## src/rtl/mem_access_stage.sv

```systemverilog
`default_nettype none
// ============================================================================
//  Module   : mem_access_stage
//  Purpose  : Execute/memory stage data-memory controller. Non-memory
//             instructions pass straight through to the Exe/Mem->WB register
//             with zero latency. Loads and stores run as req/ack transactions
//             on the data RAM. stall_out stays high until the access
//             completes, and the result is presented for one DONE cycle.
//  Optional : MEM_TIMEOUT_EN - when defined, an ACCESS phase that lasts
//             TIMEOUT cycles without ram_ack is abandoned. The DONE cycle then
//             carries no writeback, and mem_err is set.
//  Ports    : clk, reset           - clock, synchronous active-high reset
//             in_valid, *_in       - instruction from the execute stage
//             *_out (except stall) - inputs of the WB pipeline register
//             stall_out            - holds upstream stages and the WB register
//             ram_req/we/addr/wdata, ram_rdata/ack - data RAM handshake
//             mem_err              - sticky error flag
//  Revision : 1.0 - initial release
// ============================================================================
module mem_access_stage #(
    parameter int DATA_W  = 10,
    parameter int ADDR_W  = 10,
    parameter int TIMEOUT = 15
) (
    input  logic              clk,
    input  logic              reset,
    input  logic              in_valid,
    input  logic [DATA_W-1:0] alu_result_in,
    input  logic [DATA_W-1:0] store_data_in,
    input  logic              mem_re_in,
    input  logic              mem_we_in,
    input  logic              gp_reg_wb_in,
    input  logic [2:0]        gp_rdata2_address_in,
    output logic [DATA_W-1:0] alu_result_out,
    output logic [DATA_W-1:0] ram_rdata_out,
    output logic              gp_reg_wb_out,
    output logic              mem_re_out,
    output logic [2:0]        gp_rdata2_address_out,
    output logic              stall_out,
    output logic              ram_req,
    output logic              ram_we,
    output logic [ADDR_W-1:0] ram_addr,
    output logic [DATA_W-1:0] ram_wdata,
    input  logic [DATA_W-1:0] ram_rdata,
    input  logic              ram_ack,
    output logic              mem_err
);

    localparam logic [1:0] S_IDLE   = 2'd0;
    localparam logic [1:0] S_ACCESS = 2'd1;
    localparam logic [1:0] S_DONE   = 2'd2;

    logic [1:0]        r_state;
    logic [1:0]        w_next;

    logic [DATA_W-1:0] r_alu;
    logic [DATA_W-1:0] r_wdata;
    logic [DATA_W-1:0] r_rdata;
    logic              r_re;
    logic              r_we;
    logic              r_wb;
    logic [2:0]        r_rt;
    logic              r_err;

    logic              w_accept;
    logic              w_ack;
    logic              w_timeout;
    logic              w_timed_out;

    assign w_accept = (r_state == S_IDLE) && in_valid && (mem_re_in || mem_we_in);
    // Acks outside ACCESS are stray pulses and must not touch state.
    assign w_ack    = (r_state == S_ACCESS) && ram_ack;

`ifdef MEM_TIMEOUT_EN
    localparam int CW = $clog2(TIMEOUT + 1);

    logic [CW-1:0] r_cnt;
    logic          r_timed_out;

    // Fires in the TIMEOUT-th ACCESS cycle; an ack in that same cycle wins.
    assign w_timeout   = (r_state == S_ACCESS) && !ram_ack && (r_cnt == CW'(TIMEOUT - 1));
    assign w_timed_out = r_timed_out;

    always_ff @(posedge clk) begin
        if (reset) begin
            r_cnt       <= '0;
            r_timed_out <= 1'b0;
        end else if (w_accept) begin
            r_cnt       <= '0;
            r_timed_out <= 1'b0;
        end else begin
            if (r_state == S_ACCESS) begin
                r_cnt <= r_cnt + 1'b1;
            end
            if (w_timeout) begin
                r_timed_out <= 1'b1;
            end
        end
    end
`else
    logic w_unused_timeout;

    assign w_timeout        = 1'b0;
    assign w_timed_out      = 1'b0;
    assign w_unused_timeout = (TIMEOUT == 0);
`endif

    // ------------------------------------------------------------------
    // State register
    // ------------------------------------------------------------------
    always_ff @(posedge clk) begin
        if (reset) begin
            r_state <= S_IDLE;
        end else begin
            r_state <= w_next;
        end
    end

    // ------------------------------------------------------------------
    // Next-state logic
    // ------------------------------------------------------------------
    always_comb begin
        w_next = r_state;
        case (r_state)
            S_IDLE:   if (w_accept) w_next = S_ACCESS;
            S_ACCESS: if (ram_ack || w_timeout) w_next = S_DONE;
            S_DONE:   w_next = S_IDLE;
            default:  w_next = S_IDLE;
        endcase
    end

    // ------------------------------------------------------------------
    // Instruction latches, load data capture, sticky error
    // ------------------------------------------------------------------
    always_ff @(posedge clk) begin
        if (reset) begin
            r_alu   <= '0;
            r_wdata <= '0;
            r_rdata <= '0;
            r_re    <= 1'b0;
            r_we    <= 1'b0;
            r_wb    <= 1'b0;
            r_rt    <= '0;
            r_err   <= 1'b0;
        end else begin
            if (w_accept) begin
                r_alu   <= alu_result_in;
                r_wdata <= store_data_in;
                r_re    <= mem_re_in;
                // A load+store encoding is executed as a load only.
                r_we    <= mem_we_in && !mem_re_in;
                r_wb    <= gp_reg_wb_in;
                r_rt    <= gp_rdata2_address_in;
                r_rdata <= '0;
                if (mem_re_in && mem_we_in) begin
                    r_err <= 1'b1;
                end
            end
            if (w_ack) begin
                r_rdata <= r_re ? ram_rdata : '0;
            end
            if (w_timeout) begin
                r_err <= 1'b1;
            end
        end
    end

    // ------------------------------------------------------------------
    // Output logic (everything forced low while reset is asserted)
    // ------------------------------------------------------------------
    always_comb begin
        alu_result_out        = '0;
        ram_rdata_out         = '0;
        gp_reg_wb_out         = 1'b0;
        mem_re_out            = 1'b0;
        gp_rdata2_address_out = '0;
        stall_out             = 1'b0;
        ram_req               = 1'b0;
        ram_we                = 1'b0;
        ram_addr              = '0;
        ram_wdata             = '0;
        mem_err               = 1'b0;
        if (!reset) begin
            mem_err = r_err;
            case (r_state)
                S_IDLE: begin
                    alu_result_out        = alu_result_in;
                    gp_rdata2_address_out = gp_rdata2_address_in;
                    if (in_valid) begin
                        gp_reg_wb_out = gp_reg_wb_in;
                        mem_re_out    = mem_re_in;
                        stall_out     = mem_re_in || mem_we_in;
                    end
                end
                S_ACCESS: begin
                    stall_out             = 1'b1;
                    ram_req               = 1'b1;
                    ram_we                = r_we;
                    ram_addr              = r_alu[ADDR_W-1:0];
                    ram_wdata             = r_wdata;
                    alu_result_out        = r_alu;
                    gp_rdata2_address_out = r_rt;
                end
                S_DONE: begin
                    alu_result_out        = r_alu;
                    ram_rdata_out         = r_rdata;
                    gp_reg_wb_out         = r_wb && !w_timed_out;
                    mem_re_out            = r_re;
                    gp_rdata2_address_out = r_rt;
                end
                default: begin
                    stall_out = 1'b0;
                end
            endcase
        end
    end

endmodule
`default_nettype wire

```

## config.mk

```make
export PLATFORM = asap7
export DESIGN_NAME = mem_access_stage
export DESIGN_NICKNAME = d
export VERILOG_FILES = /design/src/rtl/mem_access_stage.sv
export SDC_FILE = /design/constraint.sdc
export NUM_CORES = 1
export LEC_CHECK = 0
export ABC_AREA = 0
export BUFFER_PORTS_ARGS = -buffer_cell BUFx2_ASAP7_75t_R
export CAP_MARGIN = 20
export CORE_MARGIN = 1
export CORE_UTILIZATION = 46
export CORNER = BC
export CTS_CLUSTER_SIZE = 28
export DETAILED_ROUTE_END_ITERATION = 10
export HOLD_SLACK_MARGIN = 10.0
export PLACE_DENSITY = 0.82
export SLEW_MARGIN = 10
export SYNTH_ARGS = -nofsm -noshare
export SYNTH_HDL_FRONTEND = slang
export SYNTH_SLANG_ARGS = --single-unit
```

## constraint.sdc

```tcl
# times in ps, capacitances in fF
create_clock -name clk -period 160 [get_ports clk]
set_input_delay 24 -clock clk [delete_from_list [all_inputs] [get_ports clk]]
set_output_delay 24 -clock clk [all_outputs]
set_load 0.5 [all_outputs]
```

Word level (Yosys, flattened, before mapping)
Index checks and enable logic that the tools add are counted.
{ "word_totals": {"ff_bits": 39} }
{ "classes": {"n_eq_ne": 4, "reduce_logical": 12, "n_mux": 30} }
{ "ops": {"columns": ["op", "n"], "rows": [
  ["two-way mux 10 bit", 10],
  ["one-hot mux 10 bit (2 select lines)", 1],
  ["two-way mux 1 bit", 11],
  ["one-hot mux 1 bit (2 select lines)", 3],
  ["one-hot mux 3 bit (2 select lines)", 1],
  ["logical AND 1 bit", 5],
  ["two-way mux 2 bit", 2],
  ["!= test 2 bit, second input constant", 2],
  ["one-hot mux 2 bit (2 select lines)", 1],
  ["AND reduction 2 bit", 2],
  ["two-way mux 3 bit", 1],
  ["equality test 2 x 1 -> 1 bit, second input constant", 1],
  ["equality test 2 bit, second input constant", 1],
  ["zero test 2 bit", 1],
  ["nonzero test 2 bit", 1],
  ["OR reduction 2 bit", 1],
  ["zero test 1 bit", 1],
  ["logical OR 1 bit", 1]
]} }

Logic depth before layout (Yosys ltp)
Gate-level depths: netlist (run 1).
{ "depth": {"depth_word": 5, "ltp_mapped": 6} }

Worst setup path after synthesis (run 1)
OpenSTA, ideal clock, no wires.
{ "synth_path": {"kind": "register -> output", "startpoint": "register r_state[0]", "endpoint": "output port ram_rdata_out[0]", "arrival_ps": 139.6, "slack_ps": -3.6, "t_required_ps": 136.0, "path_stages_with_launch": 7, "n_path_buf": 3, "cell_sequence": "DFFHQNx1 BUFx6f INVx3 BUFx3 OR3x1 BUFx3 NOR2x1"} }
{ "synth_between": {"elab_chain_len": 3} }
{ "synth_lines": {"columns": ["item", "line", "rtl"], "rows": [
  ["start, declared", "53", "logic [1:0] r_state;"],
  ["start signal, assigned", "115", "r_state <= w_next;"],
  ["equality test 2 bit", "185", "case (r_state)"],
  ["two-way mux 10 bit", "185", null],
  ["two-way mux 10 bit", "183", "if (!reset) begin"],
  ["end, declared", "35", "output logic [DATA_W-1:0] ram_rdata_out,"]
]} }
Every way passes these cells.

Worst setup path after layout (run 1)
{ "layout_path": {"startpoint": "register r_state[0]", "endpoint": "output port ram_addr[8]"} }
{ "layout_between": {"elab_chain_len": 3} }
{ "layout_lines": {"columns": ["item", "line", "rtl"], "rows": [
  ["equality test 2 x 1 -> 1 bit", "185", null],
  ["two-way mux 10 bit", "185", null],
  ["two-way mux 10 bit", "183", null],
  ["end, declared", "42", "output logic [ADDR_W-1:0] ram_addr,"]
]} }
Every way passes these cells.

==> metrics.txt, run 1 <==
Synth Warn #=1; CP bufs+invs=3; Slew headroom=82.6%; failing checks=setup timing; Design Power=1.01 mW; DRC viols=0; final setup violating endpoints=82; Slowest cell on crit path=DFFHQNx2; M4 wire len=67 um; syn_nets=295; Crit Path Class=reg2out; final worst slack=-52.2 ps; Cells after Synth=255; CTS Buf Count=5; FF-to-FF End=r_wdata[7]; via count=2913; Distinct cells, synth=25; count of input and output buffers=88; hold endpoint=r_we; power density over cell area=21000 mW/mm^2; H-tree Lvls=2; Tot GR Track Use=9.23%; ant diodes=0; final cell count without fillers=472; cell area after layout=47.9 sq um; full die area=105 sq um; Max Buffers Root-to-Sink=2; worst min-delay path class=in2reg; HP Start=reset; M3 Wirelength=403 um; most frequent cells in the layout=BUFx2 (105), BUFx3 (48), NAND2x1 (39), DFFHQNx1 (37), NOR2x1 (33); CP Data Required Time=136 ps; total of max-cap violations=0; post-synthesis sequential area ratio=36.2%; Flop pwr share=42.6%; clock skew=3.36 ps; setup TNS=-2917 ps; internal power=0.732 mW; Fmax=4710 MHz; drt wl/cell=1.73 um; Pleak=32.7 nW; Clk pwr share=28.2%; CP max FO=9; outcome=complete, but fails checks; #FFs+latches synth=39; largest net degree at the start of global routing=31; sw frac=27.4%; Post-CTS Hold Buffers=48; worst vdd ir=0.00568 V; slowest stage delay, CP=53 ps; FF-to-FF Start=r_state[0]; area post-placement=39.7 sq um; Top Metal Used=M5; CTS tree=done; Clk Latency, worst-skew pair=40 ps; DP HPWL=505 um; final worst-path cycle share=133%; cell taking the most area after synthesis=DFFHQNx1; Pre-antenna DRT Iters=4; gr ovfl total=0; Clock transition at path regs=28 ps; placed cell count=399; Final Max Slew Viols=0; I/O Pins=89; Core ar.=66.5 sq um; Slew @ Worst Pin=55.7 ps; chip height=10.3 um; Tmin final=212 ps; FP Rows=30; Netlist Area Pre-Place=31.4 sq um; Startpoint Class=register; setup slack at placement=-10.1 ps; worst hold stages=3; Avg Vias per Cell=6.17; synth top area cells=DFFHQNx1 (36%), NAND2x1 (13%), OA211x2 (11%), NOR2x1 (9.2%), OAI21x1 (4.1%); vias in the first global route=2832; R2R setup slack=-25 ps; Logic pwr share=29.2%; CP Data Arrival Time=188 ps; Crit. End Element=primary output; drt total wl=818 um; die width=10.3 um; RSZ-0062 raised after global routing=true; worst reg2reg path depth=6; Final Hold Fails=0; Crit path max-delay family=buffers and inverters; Clk Tree Root Cell=BUFx2; Final Net Count=451; share of cells above drive strength 1=60.7%; routability congestion estimate=0.507; switching power=0.276 mW; syn_area_per_cell=0.123 sq um; top-area cell type share of the netlist area=36.2%; commonest non-fill, non-tap cell in the layout=BUFx2; Critical Path, Cell by Cell=BUFx3, OR3x2, BUFx6f, NOR2x1, BUFx2; post-route ant nets=0; Area growth syn-to-layout=52.5%; CTS Sinks=39; DRT iter0 DRCs=48; DRT M2 WL=295 um; first-pass GRT wire length=1290 um; layout filler cell count=326; initial core utilization=47.3%
[Yosys cell counts, drive strengths merged]
| cell type | instances |
|---|---|
| AO22 | 2 |
| OA21 | 5 |
| AND5 | 1 |
| AO21 | 3 |
| DFFHQN | 39 |
| XOR2 | 1 |
| BUF | 21 |
| AOI21 | 2 |
| OA211 | 30 |
| OAI22 | 1 |
| NAND2 | 47 |
| INV | 20 |
| OR2 | 8 |
| AO221 | 1 |
| OR3 | 3 |
| AO32 | 8 |
| OAI21 | 11 |
| AND2 | 13 |
| AND3 | 6 |
| NOR2 | 33 |
[worst register-to-register path: stages, from the launching register on]
cell and delay, ps:
DFFHQNx2 52, BUFx3 18, AND3x4 21, OAI21x1 22
BUFx10 32, NAND2x2 12, OA211x2 20
[sequential cells by signal, summed over array words and instances (netlist names)]
name and cells:
r_alu 10, r_err 1, r_rdata 10, r_re 1, r_rt 3, r_state 2
r_wb 1, r_wdata 10, r_we 1
[layout make-up]
cell class              count  area, sq um  share of cell area, %
inverters                  20        0.919                   1.92
repair buffers            170         14.8                   30.9
clock buffers               8         1.04                   2.16
flip-flops and latches     39         11.4                   23.8
multi-input cells         175         18.0                   37.6
well taps                  60         1.75                   3.65
[kinds of logic after synthesis]
group                     after synthesis  synth area share [%]
buffers and inverters                  41                  8.81
and+or+nand+nor                       111                  31.4
DFF                                    39                  36.2
xor gates and xnor gates                1                 0.510
AOI/OAI and AO/OA                      63                  23.1
[routing by layer]
metal / track usage [%] / up-vias
M6: 0 / 0
M2: 19.8 / 1510
M3: 18.5 / 181
M5: 4.28 / 0
M1: - / 1161
M7: 0 / -
M4: 2.40 / 61
[stage by stage]
step	utilization (%)	hold slack (ps)
2_1_floorplan	-	19.0
3_3_place_gp	59.7	35.8
3_5_place_dp	59.7	36.0
4_1_cts	71.4	8.54
5_1_grt	72.1	8.71
6_report	72.1	9.30
[power groups by stage]
stage | Sequential [mW] | Clock (mW) | Combinational [mW]
final | 0.429 | 0.284 | 0.295
after CTS | 0.429 | 0.285 | 0.286
after global placement | 0.440 | 0 | 0.216
after global routing | 0.431 | 0.295 | 0.306
after floorplan | 0.438 | 0 | 0.162
after detailed placement | 0.441 | 0 | 0.219
[worst max path at each step]
stage,start,end,depth (start not counted)
after floorplan,r_state[0],alu_result_out[0],6
after global placement,r_state[0],ram_rdata_out[5],6
after detailed placement,r_state[0],alu_result_out[3],5
after CTS,r_state[0],ram_addr[8],5
after global routing,r_state[0],ram_rdata_out[1],6
final,r_state[0],ram_addr[8],5
[timing repair]
action                                 4_1_cts  5_1_grt
cloned                                       8        2
gates resized for setup                     71       11
pin swaps                                   13        0
setup buffers                                7        1
endpoints found under the hold margin       37        1
setup endpoints to repair                   77       84
No activity file was read; power rests on OpenSTA's default activity.
==> inputs of run 2 (changes only) <==
--- a/config.mk
+++ b/config.mk
@@ -15,6 +15,7 @@
 export DETAILED_ROUTE_END_ITERATION = 10
 export HOLD_SLACK_MARGIN = 10.0
 export PLACE_DENSITY = 0.82
+export REMOVE_ABC_BUFFERS = 1
 export SLEW_MARGIN = 10
 export SYNTH_ARGS = -nofsm -noshare
 export SYNTH_HDL_FRONTEND = slang
==> run 2 against run 1 <==
  * Global-route usage is 0.11 points lower
  * Sequential share of layout area is 0.33 points lower
  * Critical endpoint is now ram_wdata[9]
  * Hold slack better by 3.7 ps
  * Cell count is 2.3% higher
  * Clock-buffer cell count is 2 lower
  * Clock power is 34% lower
  * Fmax is 0.86% lower
  * Core utilization is 0.92 points higher
  * Via count is 2.2% higher
  * Combinational power hardly changed
  * Sequential cell count stayed put
  * The run still ends with setup timing unresolved
==> metrics.txt, run 2 (synthesis results as in run 1) <==
outcome=complete, but fails checks; failing checks=setup timing; worst min-delay path class=in2reg; Fmax=4670 MHz (-0.86%); setup TNS=-3664 ps (-747 ps); final worst slack=-54.0 ps (-1.84 ps); biggest regs=r_alu x10, r_rdata x10, r_wdata x10; final setup violating endpoints=86 (+4.9%); Design Power=0.917 mW (-9.0%); RSZ-0062 raised after global routing=true; Slew @ Worst Pin=54.6 ps (-1.02 ps); routability congestion estimate=0.523 (+3.0%); clock skew=3.48 ps (+0.123 ps); Startpoint Class=register; post-route ant nets=0 (unchanged); sw frac=30.8% (+3.3 points); Clk Latency, worst-skew pair=40 ps (about the same); Final Max Slew Viols=0 (unchanged); final worst-path cycle share=134% (+1.2 points); DRT M2 WL=277 um (-6.1%); FP Rows=30 (unchanged); DRC viols=0 (unchanged); Final Hold Fails=0 (unchanged); vias in the first global route=2908 (+2.7%); Top Metal Used=M5; drt total wl=814 um (-0.49%); CP Data Required Time=136 ps (about the same); Area growth syn-to-layout=54.4%; Slew headroom=82.9% (+0.32 points); Crit. End Element=primary output; CP Launch Point=r_state[0]; area post-placement=40.1 sq um (+0.95%); switching power=0.282 mW (+2.1%); cell area after layout=48.5 sq um (+1.3%); Tot GR Track Use=9.12% (-0.11 points); multi-input logic area=18.5 sq um (+3.0%); first-pass GRT wire length=1290 um (+0.16%); Final Net Count=462 (+2.4%); count of input and output buffers=88 (unchanged); Max Buffers Root-to-Sink=2 (unchanged); Logic pwr share=32.4% (+3.2 points); M4 wire len=69 um (+3.0%); Clock transition at path regs=29 ps (about the same); full die area=105 sq um (unchanged); CP Data Arrival Time=190 ps (+2 ps); largest net degree at the start of global routing=29 (-6.5%); Pre-antenna DRT Iters=3 (-1); Clk Tree Root Cell=BUFx2; CTS tree=done; Pleak=32.8 nW (+0.28%); layout filler cell count=329 (+0.92%); Tmin final=214 ps (+1.84 ps); FF+latch area=11.4 sq um (-0.13%); die width=10.3 um (unchanged); initial core utilization=47.3% (unchanged); DP HPWL=522 um (+3.4%); gr ovfl total=0 (unchanged); Clk pwr share=20.4% (-7.8 points); internal power=0.635 mW (-13%); worst vdd ir=0.00602 V (+6.1%); DRT iter0 DRCs=67 (+40%); M3 Wirelength=415 um (+3.0%); Flop pwr share=47.2% (+4.6 points); Crit Path Class=reg2out; I/O Pins=89 (unchanged); power density over cell area=18900 mW/mm^2 (-10%); FF-to-FF Start=r_state[0]; CTS Buf Count=5 (unchanged); Core ar.=66.5 sq um (unchanged); Avg Vias per Cell=6.16 (-0.16%); share of cells above drive strength 1=64.5% (+3.9 points); ant diodes=0 (unchanged); most frequent cells in the layout=BUFx2 (117), BUFx3 (50), NAND2x1 (43), DFFHQNx1 (38), OA211x2 (30); CTS Sinks=39 (unchanged); via count=2976 (+2.2%); commonest non-fill, non-tap cell in the layout=BUFx2; chip height=10.3 um (unchanged); H-tree Lvls=2 (unchanged); HP Start=store_data_in[5]; drt wl/cell=1.69 um (-2.8%); R2R setup slack=-42 ps (-17 ps); CP max FO=8 (-1); total of max-cap violations=0 (unchanged)
[run 2: cell types whose count changed in the layout (fill, tap and decap cells not counted), moves of 2 or more]
cell     change
NOR2x1      -16
INVx3        +3
BUFx3        +2
BUFx2       +12
NAND2x1      +4
BUFx4f       -2
NOR2x2      +16
NAND2x2      -4
[run 2: final timing paths]
path                                      to  cells past startpoint
worst min register to register    r_rdata[9]                      1
worst max register to register      r_alu[2]                      8
worst max-delay path            ram_wdata[9]                      5
worst min-delay path              r_wdata[5]                      3
[run 2: worst max-delay path, stage by stage (launching register included)]
cell      delay, ps
DFFHQNx2         53
BUFx3            18
OR3x2            31
BUFx6f           23
NOR2x1            9
BUFx3            13
[run 2: metal layers]
metal  vias up  GRT usage (%)
M4          63           2.47
M2        1527           18.3
M6           0              0
M7           -              0
M3         203           19.1
M5           0           4.40
M1        1183              -
[run 2: area by class of cell]
cell class | instances | share of cell area [%]
well taps | 60 | 3.60
clock inverters | 2 | 0.300
clock buffers | 6 | 0.901
inverters | 20 | 1.95
repair buffers | 181 | 31.6
multi-input cells | 175 | 38.2
flip-flops and latches | 39 | 23.5
[run 2: power by group through the flow]
stage	sequential, mW	combinational [mW]	clock, mW
floorplan	0.441	0.146	0
global placement	0.441	0.220	0
detailed placement	0.441	0.222	0
CTS	0.430	0.279	0.189
global route	0.435	0.308	0.197
finish	0.433	0.297	0.187
[run 2: through the flow]
step	util [%]	hold slack [ps]	setup WS [ps]	instances
floorplan	-	18.7	-101	234
global placement	60.3	35.9	-8.49	402
detailed placement	60.3	36.2	-11.2	402
CTS	70.7	12.7	-52.0	474
global route	73.0	10.5	-59.6	483
finish	73.0	13.0	-54.0	483
[run 2: repair_timing]
action,4_1_cts,5_1_grt
setup endpoints to repair,69,83
setup buffers,8,7
gates resized for setup,62,16
hold endpoints to repair,37,0
hold buffers,50,0
cloned,6,2
pin swaps,29,10
